`src/rtl/boot_pkg.sv`:
```
// Shared types and constants for the serial boot loader.
package boot_pkg;

  localparam int unsigned ADDR_W = 8;
  localparam int unsigned DATA_W = 16;
  localparam logic [7:0] SYNC_BYTE = 8'hA5;

  typedef enum logic [2:0] {
    SYNC,
    ADDR,
    LEN,
    DLO,
    DHI,
    CSUM,
    RUN,
    ERR
  } boot_state_e;

endpackage

```
`src/rtl/boot_loader.sv`:
```
// Receives a byte-stream image, writes it into the external RAM, then releases
// the CPU from reset; the RAM port is handed over to the CPU once running.
module boot_loader
  import boot_pkg::*;
(
  input  logic              clk,
  input  logic              rst,
  input  logic              rx_valid,
  input  logic [7:0]        rx_data,
  output logic              rx_ready,
  input  logic              cpu_ram_w_en,
  input  logic [ADDR_W-1:0] cpu_ram_addr,
  input  logic [DATA_W-1:0] cpu_ram_w_data,
  output logic              ram_w_en,
  output logic [ADDR_W-1:0] ram_addr,
  output logic [DATA_W-1:0] ram_w_data,
  output logic              cpu_rst_n,
  output logic [ADDR_W-1:0] start_pc,
  output logic              loading,
  output logic              error
);

  boot_state_e       state_q, state_d;
  logic [ADDR_W-1:0] addr_q, addr_d;
  logic [ADDR_W-1:0] pc_q, pc_d;
  logic [8:0]        cnt_q, cnt_d;
  logic [7:0]        acc_q, acc_d;
  logic [7:0]        lo_q, lo_d;
  logic              wrEn_q, wrEn_d;
  logic [ADDR_W-1:0] wrAddr_q, wrAddr_d;
  logic [DATA_W-1:0] wrData_q, wrData_d;
  logic              accept;

  assign accept = rx_valid && rx_ready;

  always_ff @(posedge clk) begin
    if (rst) begin
      state_q  <= SYNC;
      addr_q   <= '0;
      pc_q     <= '0;
      cnt_q    <= '0;
      acc_q    <= '0;
      lo_q     <= '0;
      wrEn_q   <= 1'b0;
      wrAddr_q <= '0;
      wrData_q <= '0;
    end else begin
      state_q  <= state_d;
      addr_q   <= addr_d;
      pc_q     <= pc_d;
      cnt_q    <= cnt_d;
      acc_q    <= acc_d;
      lo_q     <= lo_d;
      wrEn_q   <= wrEn_d;
      wrAddr_q <= wrAddr_d;
      wrData_q <= wrData_d;
    end
  end

  always_comb begin
    state_d  = state_q;
    addr_d   = addr_q;
    pc_d     = pc_q;
    cnt_d    = cnt_q;
    acc_d    = acc_q;
    lo_d     = lo_q;
    wrEn_d   = 1'b0;
    wrAddr_d = wrAddr_q;
    wrData_d = wrData_q;
    if (accept) begin
      unique case (state_q)
        SYNC: if (rx_data == SYNC_BYTE) state_d = ADDR;
        ADDR: begin
          addr_d  = rx_data;
          pc_d    = rx_data;
          state_d = LEN;
        end
        LEN: begin
          cnt_d   = (rx_data == 8'h00) ? 9'd256 : {1'b0, rx_data};
          acc_d   = 8'h00;
          state_d = DLO;
        end
        DLO: begin
          lo_d    = rx_data;
          acc_d   = acc_q + rx_data;
          state_d = DHI;
        end
        DHI: begin
          // The write is issued from registers next cycle, so the address
          // counter can advance right away.
          wrEn_d   = 1'b1;
          wrAddr_d = addr_q;
          wrData_d = {rx_data, lo_q};
          addr_d   = addr_q + 8'd1;
          acc_d    = acc_q + rx_data;
          cnt_d    = cnt_q - 9'd1;
          state_d  = (cnt_q == 9'd1) ? CSUM : DLO;
        end
        CSUM: state_d = (rx_data == acc_q) ? RUN : ERR;
        ERR:  if (rx_data == SYNC_BYTE) state_d = ADDR;
        RUN:  state_d = RUN;
        default: state_d = SYNC;
      endcase
    end
  end

  assign rx_ready   = (state_q != RUN);
  assign cpu_rst_n  = (state_q == RUN);
  assign error      = (state_q == ERR);
  assign loading    = (state_q == ADDR) || (state_q == LEN) || (state_q == DLO) ||
                      (state_q == DHI)  || (state_q == CSUM);
  assign start_pc   = pc_q;
  assign ram_w_en   = cpu_rst_n ? cpu_ram_w_en   : wrEn_q;
  assign ram_addr   = cpu_rst_n ? cpu_ram_addr   : wrAddr_q;
  assign ram_w_data = cpu_rst_n ? cpu_ram_w_data : wrData_q;

endmodule

```
`config.mk`:
```
export PLATFORM = asap7
export DESIGN_NAME = boot_loader
export DESIGN_NICKNAME = d
export VERILOG_FILES = /design/src/rtl/boot_pkg.sv /design/src/rtl/boot_loader.sv
export SDC_FILE = /design/constraint.sdc
export NUM_CORES = 1
export LEC_CHECK = 0
export ABC_CLOCK_PERIOD_IN_PS = 460
export BUFFER_PORTS_ARGS = -buffer_cell BUFx4_ASAP7_75t_R
export CAP_MARGIN = 20
export CORE_MARGIN = 1
export CORE_UTILIZATION = 50
export CORNER = BC
export DETAILED_ROUTE_END_ITERATION = 8
export PLACE_DENSITY = 0.83
export RECOVER_POWER = 25
export SLEW_MARGIN = 20
export SYNTH_ARGS = -nofsm -noshare
export SYNTH_HDL_FRONTEND = slang
export SYNTH_SLANG_ARGS = --single-unit
export TNS_END_PERCENT = 20
```
`constraint.sdc`:
```
# times in ps, capacitances in fF
create_clock -name clk -period 460 [get_ports clk]
set_input_delay 46 -clock clk [delete_from_list [all_inputs] [get_ports clk]]
set_output_delay 46 -clock clk [all_outputs]
set_load 1 [all_outputs]
```
==> flow_summary.yaml, run 1 <==
die:
  io_pins: 73
  coreArea_sq_um: 120
  die-width_microns: 13.1
  die_h_microns: 13.1
  dieArea_sq_um: 172
  rows: 40
  start_util: 0.517
setup_path:
  crit_path_cell_trace: "NOR2x1, AND2x2, NOR2x1, AO21x1, BUFx4"
  path_common_cell: "NOR2x1"
  rrSetupSlack_ps: 158
  cp-start-kind: "flop"
  critPathMaxStageDelay_ps: 64
  reg2regPathDepth: 5
  critPathSlowestCell: "AND2x2"
  arrival_ps: 294
  critPathRequiredTime_ps: 414
  endpoint_kind: "output pin"
  crit_type: "flop to output pin"
  r2r-start: "state_q[0]$_SDFFE_PP0P_"
  reg2reg_to: "start_pc[0]$_SDFFE_PP0P_"
  cp_max_fo: 45
routing:
  route.detailed.drc: 0
  totalWireLength_microns: 1280
  ant_nets: 0
  drt-pass1-iter-count: 4
  m2_length_microns: 528
  wl_m4_microns: 131
  drt_iter0_drc: 157
  route.vias.total: 4832
  viasPerCell: 7.43
  wl_m3_microns: 601
  route.detailed.wl_per_inst_microns: 1.98
worst_hold_path:
  holdPathEnd: "acc_q[2]$_SDFFE_PP0P_"
  min_from: "rst"
  min_path_type: "primary input to flop"
  hold_path_depth: 2
pwr:
  p_leak_uw: 0.0513
  seqPwrFrac: 0.437
  pwr-share-comb: 0.066
  peakVddDrop_mv: 4.78
  switchingPower_uw: 105
  power_switching_share: 0.203
  cellPowerDensity_mw_per_mm2: 7190
  clkPwrFrac: 0.497
  intPower_uw: 411
clocking:
  cts-buffers-inserted: 9
  cts_setup_buffers: 0
  clk_pin_slew_worst_paths_ps: 20
  clk_latency_ps: 48
  cts-resized-gates: 0
  htree_levels: 3
  numClockSinks: 69
  clk_path_buf_depth: 2
  hold_buffers: 0
  cts_tree: "done"
  clock-root-buffer: "BUFx4"
cells_and_area:
  synthToLayoutAreaGrowth_pct: 15.9
  fin_cells: 650
  diodes: 0
  layout.nets: 602
  layout-drive-gt1-share: 0.368
sta:
  setup-violations-final: 0
  setup_tns_ps: 0
  hold_viol_final: 0
  fin_crit_sh: 0.738
  drv_slew: 0
  min_period_ps: 340
  fin_worst_skew_ps: 3.88
  grt_setup_unrepaired: "false"
  worst_slack_ps: 120
  relSlewSlack: 0.430
  worst_slew_pin_slew_ps: 182
  max_freq_mhz: 2940
synthesis:
  synthFlopType: "DFFHQNx1"
  syn-instance-count: 518
  synthDistinctLibCells: 40
  synth_seq_area_share: 0.325
  synthArstFlopShare: 0
  syn_nets: 555
  yosysTopAreaCell: "DFFHQNx1"
  synth-seq-cells: 69
  synthesis.area_sq_um: 61.8
  avgSynthCellArea_sq_um: 0.119
  synth_top_area_share: 0.325
  ys_warn_count: 1
  synth_area_leaders: "DFFHQNx1 33%, OA211x2 8.7%, AO21x1 8.6%"
place:
  dp_hpwl_microns: 922
  place.gp.congestion: 0.596
  placedCellCount: 632
  dp_slack_ps: 165
  port_buffers: 72
grt:
  grt-ovfl-total: 0
  grt_pass1_wl_microns: 2030
  grt_max_degree: 57
  grt.total_usage: 0.0882
  grt_pass1_vias: 4124
job:
  max_cap_viol_count: 0
status:
  status: "finished, final reports clean"
[power by group through the flow]
stage	Clock [uW]	Sequential (uW)	Combinational [uW]
after floorplan	0	234	21.5
after global placement	0	234	32.2
after detailed placement	0	234	32.4
after CTS	257	226	32.5
after global routing	265	225	34.9
final	256	225	34.0
[cells in the mapped netlist, types with 2 or more instances]
cell type / count
DFFHQNx1: 69
AO21x1: 61
INVx1: 57
OA211x2: 46
NAND2x1: 44
NOR2x1: 39
BUFx2: 31
AND2x2: 22
AND3x1: 20
OA21x2: 18
OR3x1: 16
AOI21x1: 10
OR4x1: 9
XNOR2x2: 9
OR2x2: 8
AO221x1: 6
AO32x1: 5
BUFx3: 5
AO22x1: 4
MAJx2: 4
AND4x1: 3
BUFx6f: 3
OAI21x1: 3
OR5x1: 3
XOR2x2: 3
AND5x1: 2
AOI211x1: 2
AOI22x1: 2
OAI22x1: 2
OR4x2: 2
[final cells by class]
cell class,count,area (sq um)
fillers,597,47.9
multi-input cells,351,35.9
flip-flops and latches,69,20.1
repair buffers,75,7.77
clock buffers,15,2.81
inverters,59,2.65
well taps,80,2.33
clock inverters,1,0.0729
[cells by family (layout without fill, tap and decap cells)]
logic type	Yosys count	count (layout)	share of synthesized area
flops	69	69	0.325
compound gates	163	163	0.288
simple gates	171	171	0.251
xor+xnor	12	12	0.0311
fa+ha+maj	5	5	0.0118
buf+inv	98	150	0.0936
[metrics by stage]
stage	power, uW	area (sq um)	util	hold slack [ps]
floorplan	255	61.8	-	40.6
global placement	266	68.5	0.573	42.3
detailed placement	266	68.5	0.573	42.9
CTS	515	71.4	0.597	24.0
global route	525	71.7	0.600	25.0
finish	516	71.7	0.600	24.9
[routing by layer]
layer	global-route usage	vias to the layer above	share of wire
M4	0.0242	29	0.10
M6	0	0	0
M3	0.169	334	0.47
M7	0	-	0
M2	0.217	2583	0.41
M1	-	1886	-
M5	0.0198	0	0.018
[worst max path at each step]
stage / from / endpoint / slack [ps] / depth (start not counted)
4_1_cts: state_q[2]$_SDFFE_PP0P_ / ram_addr[2] / 122 / 5
2_1_floorplan: state_q[1]$_SDFFE_PP0P_ / ram_addr[0] / 239 / 7
3_5_place_dp: state_q[0]$_SDFFE_PP0P_ / start_pc[0]$_SDFFE_PP0P_ / 165 / 5
5_1_grt: state_q[2]$_SDFFE_PP0P_ / ram_addr[1] / 109 / 5
3_3_place_gp: state_q[0]$_SDFFE_PP0P_ / start_pc[0]$_SDFFE_PP0P_ / 173 / 5
6_report: state_q[2]$_SDFFE_PP0P_ / ram_w_data[5] / 120 / 5
[critical path: cells and delay by family (launching register included)]
kind                   cells  cell delay [ps]
DFF                        1               62
and+or+nand+nor            3              120
AOI/OAI and AO/OA          1               19
buffers and inverters      1               19
[registers in the layout, indices dropped and copies added (netlist names)]
signal / cells
wrData_q: 16
start_pc: 8
wrEn_q: 1
wrAddr_q: 8
cnt_q: 9
addr_q: 8
acc_q: 8
lo_q: 8
state_q: 3
[placed cells by master, fill, tap and decap left out, drive strengths merged]
master / n
XOR2: 3
NAND3: 1
NOR2: 39
OAI22: 2
BUF: 90
AO22: 4
AO222: 1
OAI21: 3
OA222: 1
AOI21: 10
AOI211: 2
AO21: 61
AO221: 6
FA: 1
AO32: 5
XNOR2: 9
NOR3: 1
OR5: 3
INV: 60
MAJ: 4
OA211: 46
AOI22: 2
OR2: 8
OR4: 11
NAND2: 44
AND4: 3
AO211: 1
DFFHQN: 69
AND3: 20
AND2: 22
AND5: 2
AO31: 1
OA21: 18
OR3: 17
No activity file was read; power rests on OpenSTA's default activity.
==> run 2, diff against run 1 <==
Settings changed: ABC_CLOCK_PERIOD_IN_PS 460 to 350.
Clock period 460 ps to 350 ps, I/O delays scaled along.
==> run 2 against run 1 <==
  * Worst setup slack got worse by 90 ps
  * Clock-buffer cell count did not move
  * Sequential power rose by 32%
  * Cell count rose by 0.77%
  * Flip-flop and latch count did not move
==> flow_summary.yaml, run 2 (synthesized netlist as in run 1, its figures left out) <==
status:
  status: "finished, final reports clean"
routing:
  route.vias.total: 4834
  wl_m3_microns: 597
  drt-pass1-iter-count: 4
  ant_nets: 0
  route.detailed.drc: 0
  route.detailed.wl_per_inst_microns: 1.99
  totalWireLength_microns: 1300
  viasPerCell: 7.38
  m2_length_microns: 513
  drt_iter0_drc: 221
  wl_m4_microns: 153
die:
  dieArea_sq_um: 172
  die-width_microns: 13.1
  io_pins: 73
  die_h_microns: 13.1
  coreArea_sq_um: 120
  rows: 40
  start_util: 0.517
setup_path:
  rrSetupSlack_ps: 79
  critPathRequiredTime_ps: 315
  cp_max_fo: 27
  cp-start-kind: "flop"
  endpoint_kind: "output pin"
  reg2regPathDepth: 6
  crit_type: "flop to output pin"
  arrival_ps: 285
place:
  dp_hpwl_microns: 945
  place.gp.congestion: 0.556
  port_buffers: 72
pwr:
  peakVddDrop_mv: 4.28
  p_leak_uw: 0.0510
  cellPowerDensity_mw_per_mm2: 8420
  finalPower_uw: 600
clocking:
  cts_setup_buffers: 0
  clk_path_buf_depth: 2
  numClockSinks: 69
  clk_pin_slew_worst_paths_ps: 17
  clock-root-buffer: "BUFx4"
  hold_buffers: 0
  clk_latency_ps: 46
  cts-resized-gates: 0
  htree_levels: 3
  cts-buffers-inserted: 9
  cts_tree: "done"
sta:
  max_freq_mhz: 3130
  grt_setup_unrepaired: "false"
  fin_worst_skew_ps: 2.87
  hold_viol_final: 0
  setup-violations-final: 0
  min_period_ps: 320
  relSlewSlack: 0.518
  drv_slew: 0
  setup_tns_ps: 0
  fin_crit_sh: 0.913
  worst_slew_pin_slew_ps: 154
grt:
  grt_pass1_wl_microns: 2070
  grt_pass1_vias: 4262
  grt_max_degree: 47
  grt.total_usage: 0.0903
  grt-ovfl-total: 0
worst_hold_path:
  hold_path_depth: 2
  min_path_type: "primary input to flop"
cells_and_area:
  diodes: 0
  layout_common_cells: "81 x BUFx4, 69 x DFFHQNx1, 61 x AO21x1"
  synthToLayoutAreaGrowth_pct: 15.3
  largest_reg_flops: 16
  final_common_cell: "BUFx4"
  reg_top3: "wrData_q x16, cnt_q x9"
  layout-drive-gt1-share: 0.374
  layout.nets: 607
  regMostFlops: "wrData_q"
job:
  max_cap_viol_count: 0
-- run 2: path summary, 6_finish.rpt --
check                                 from                       end
setup / recovery   state_q[2]$_SDFFE_PP0P_             ram_w_data[4]
hold / removal                         rst     acc_q[2]$_SDFFE_PP0P_
hold reg to reg   wrAddr_q[0]$_SDFFE_PP0P_  wrAddr_q[0]$_SDFFE_PP0P_
setup reg to reg   state_q[1]$_SDFFE_PP0P_    addr_q[3]$_SDFFE_PP0P_
-- run 2: power breakdown --
part / internal [uW] / switching (uW) / total, uW
clock: 153 / 107 / 260
sequential: 296 / 0.123 / 297
combinational: 21.5 / 22.0 / 43.5
-- run 2: metrics by stage --
step | utilization | worst slack, ps | std cells | instance area (sq um) | hold slack [ps]
after floorplan | - | 140 | 518 | 61.8 | 40.6
after global routing | 0.596 | 20.4 | 655 | 71.3 | 14.3
final | 0.596 | 30.3 | 655 | 71.3 | 15.1
after detailed placement | 0.578 | 84.2 | 639 | 69.2 | 42.3
after CTS | 0.596 | 32.3 | 655 | 71.3 | 14.1
after global placement | 0.578 | 89.4 | 639 | 69.2 | 42.2
-- run 2: cell type report --
class                   instances  area [sq um]
clock buffers                  15          2.08
clock inverters                 1        0.0729
fillers                       596          48.3
inverters                      59          2.65
multi-input cells             351          35.9
flip-flops and latches         69          20.1
well taps                      80          2.33
repair buffers                 80          8.08
-- run 2: metal layers --
layer,share of wire,GRT usage,vias to the layer above
M1,-,-,1896
M2,0.39,0.220,2521
M3,0.46,0.170,381
M4,0.12,0.0203,36
M5,0.028,0.0312,0
M6,0,0,0
M7,0,0,-
-- run 2: worst max-delay path, stage by stage, from the launching register on --
cell and delay, ps:
DFFHQNx1 60, NOR2x1 37, AND2x2 54, BUFx6f 31
NOR2x1 9, AO21x1 17, BUFx4 18
==> run 3, diff against run 2 <==
Settings changed: CORE_UTILIZATION 50 to 40, PLACE_DENSITY 0.83 to 0.71, REMOVE_ABC_BUFFERS from default to 1.
==> run 3 against run 2 <==
  * Sequential power hardly changed
  * Total power is 12% lower
  * Global-route usage is 1.5 points lower
  * Highest routed layer unchanged
  * Maximum frequency is 3.4% higher
  * Non-clock buffer count is 1 higher
  * First-iteration DRC count is 45% lower
  * Die area is 21% higher
  * Critical path type unchanged
  * Hold slack worse by 2.5 ps
==> flow_summary.yaml, run 3 (synthesized netlist as in run 1, its figures left out) <==
routing:
  route.detailed.wl_per_inst_microns: 1.93
  ant_nets: 0
  route.vias.total: 4748
  drt-pass1-iter-count: 4
  totalWireLength_microns: 1280
  drt_iter0_drc: 121
  route.detailed.drc: 0
  viasPerCell: 7.15
clocking:
  cts_tree: "done"
  htree_levels: 3
  cts-resized-gates: 0
  clk_path_buf_depth: 2
  clk_latency_ps: 48
  cts_setup_buffers: 0
  clock-root-buffer: "BUFx4"
  numClockSinks: 69
  cts-buffers-inserted: 9
  clk_pin_slew_worst_paths_ps: 16
  hold_buffers: 0
sta:
  worst_slew_pin_slew_ps: 112
  grt_setup_unrepaired: "false"
  relSlewSlack: 0.651
  max_freq_mhz: 3230
  whs_ps: 12.6
  fin_crit_sh: 0.884
  setup-violations-final: 0
  min_period_ps: 309
  fin_worst_skew_ps: 2.83
  hold_viol_final: 0
  setup_tns_ps: 0
  drv_slew: 0
die:
  die-width_microns: 14.4
  coreArea_sq_um: 150
  rows: 45
  die_h_microns: 14.4
  start_util: 0.412
  dieArea_sq_um: 208
  io_pins: 73
setup_path:
  crit_type: "flop to output pin"
  path_common_cell: "NOR2x1"
  endpoint_kind: "output pin"
  critPathMaxStageDelay_ps: 62
  critPathSlowestCell: "DFFHQNx1"
  reg2regPathDepth: 6
  r2r-start: "state_q[2]$_SDFFE_PP0P_"
  cp_max_fo: 45
  cp-start-kind: "flop"
  path_buf_inv: 2
  crit_path_cell_trace: "NOR2x1, AND2x2, BUFx6f, NOR2x1, AO21x1, BUFx4"
  critPathTopFamily: "simple AND/OR/NAND/NOR gates"
  reg2reg_to: "addr_q[7]$_SDFFE_PP0P_"
  critPathRequiredTime_ps: 315
  rrSetupSlack_ps: 94
  arrival_ps: 274
cells_and_area:
  reg_top3: "wrData_q x16, cnt_q x9"
  layout_common_cells: "81 x BUFx4, 69 x DFFHQNx1, 61 x AO21x1"
  layout-drive-gt1-share: 0.373
  final_common_cell: "BUFx4"
  diodes: 0
  layout.nets: 608
  largest_reg_flops: 16
  fin_cells: 664
  fill_cells: 755
  synthToLayoutAreaGrowth_pct: 14.7
  regMostFlops: "wrData_q"
  final_cell_area_sq_um: 70.9
worst_hold_path:
  min_from: "rst"
  min_path_type: "primary input to flop"
  holdPathEnd: "addr_q[5]$_SDFFE_PP0P_"
  hold_path_depth: 2
pwr:
  p_leak_uw: 0.0503
  peakVddDrop_mv: 2.32
  cellPowerDensity_mw_per_mm2: 7480
  finalPower_uw: 530
grt:
  grt-ovfl-total: 0
  grt_pass1_vias: 4290
  grt_pass1_wl_microns: 2070
  grt.total_usage: 0.0754
  grt_max_degree: 46
place:
  dp_hpwl_microns: 932
  placed_cell_area_sq_um: 69.5
  place.gp.congestion: 0.569
  port_buffers: 72
  placedCellCount: 650
job:
  max_cap_viol_count: 0
status:
  status: "finished, final reports clean"
==> run 3: cell count changes in the layout (fill, tap and decap cells not counted), sizes merged <==
cell and change:
BUF -1
==> run 3: routing by layer <==
metal,wire length (microns),vias to the layer above,track usage
M5,40,0,0.0198
M1,-,1896,-
M7,0,-,0
M4,120,50,0.0257
M2,484,2513,0.171
M6,0,0,0
M3,634,289,0.151
==> run 3: report_power, final <==
part,internal (uW),switching [uW]
logic,21.8,21.7
registers,297,0.121
clock network,86.9,103
total,405,125
==> run 3: metrics by stage <==
step | setup slack [ps] | utilization
floorplan | 4.51 | -
global placement | 98.2 | 0.463
detailed placement | 96.1 | 0.463
CTS | 51.8 | 0.472
global route | 28.6 | 0.472
finish | 40.7 | 0.472
==> run 3: area by class of cell <==
type	instances	area [sq um]	area share
clock buffers	13	1.34	0.0189
well taps	90	2.62	0.0370
repair buffers	81	8.16	0.115
flip-flops and latches	69	20.1	0.284
clock inverters	1	0.0729	0.00103
inverters	59	2.65	0.0374
multi-input cells	351	35.9	0.507
==> run 3: how the worst max path moves through the flow <==
stage	start	to	slack, ps	cells after the start
CTS	state_q[2]$_SDFFE_PP0P_	ram_w_data[2]	52	6
finish	state_q[2]$_SDFFE_PP0P_	ram_w_data[2]	41	6
floorplan	state_q[0]$_SDFFE_PP0P_	acc_q[5]$_SDFFE_PP0P_	5	6
global route	state_q[2]$_SDFFE_PP0P_	ram_w_data[1]	29	6
detailed placement	state_q[2]$_SDFFE_PP0P_	addr_q[7]$_SDFFE_PP0P_	96	6
global placement	state_q[2]$_SDFFE_PP0P_	addr_q[7]$_SDFFE_PP0P_	98	6
==> run 3: worst reg2reg max path, delay by kind of cell (launching register included) <==
| family | cells | stage delay [ps] |
|---|---|---|
| AND/OR/NAND/NOR | 3 | 97 |
| flip-flops | 1 | 63 |
| buffers and inverters | 1 | 39 |
| AO/OA/AOI/OAI | 1 | 18 |
| XOR/XNOR | 1 | 36 |
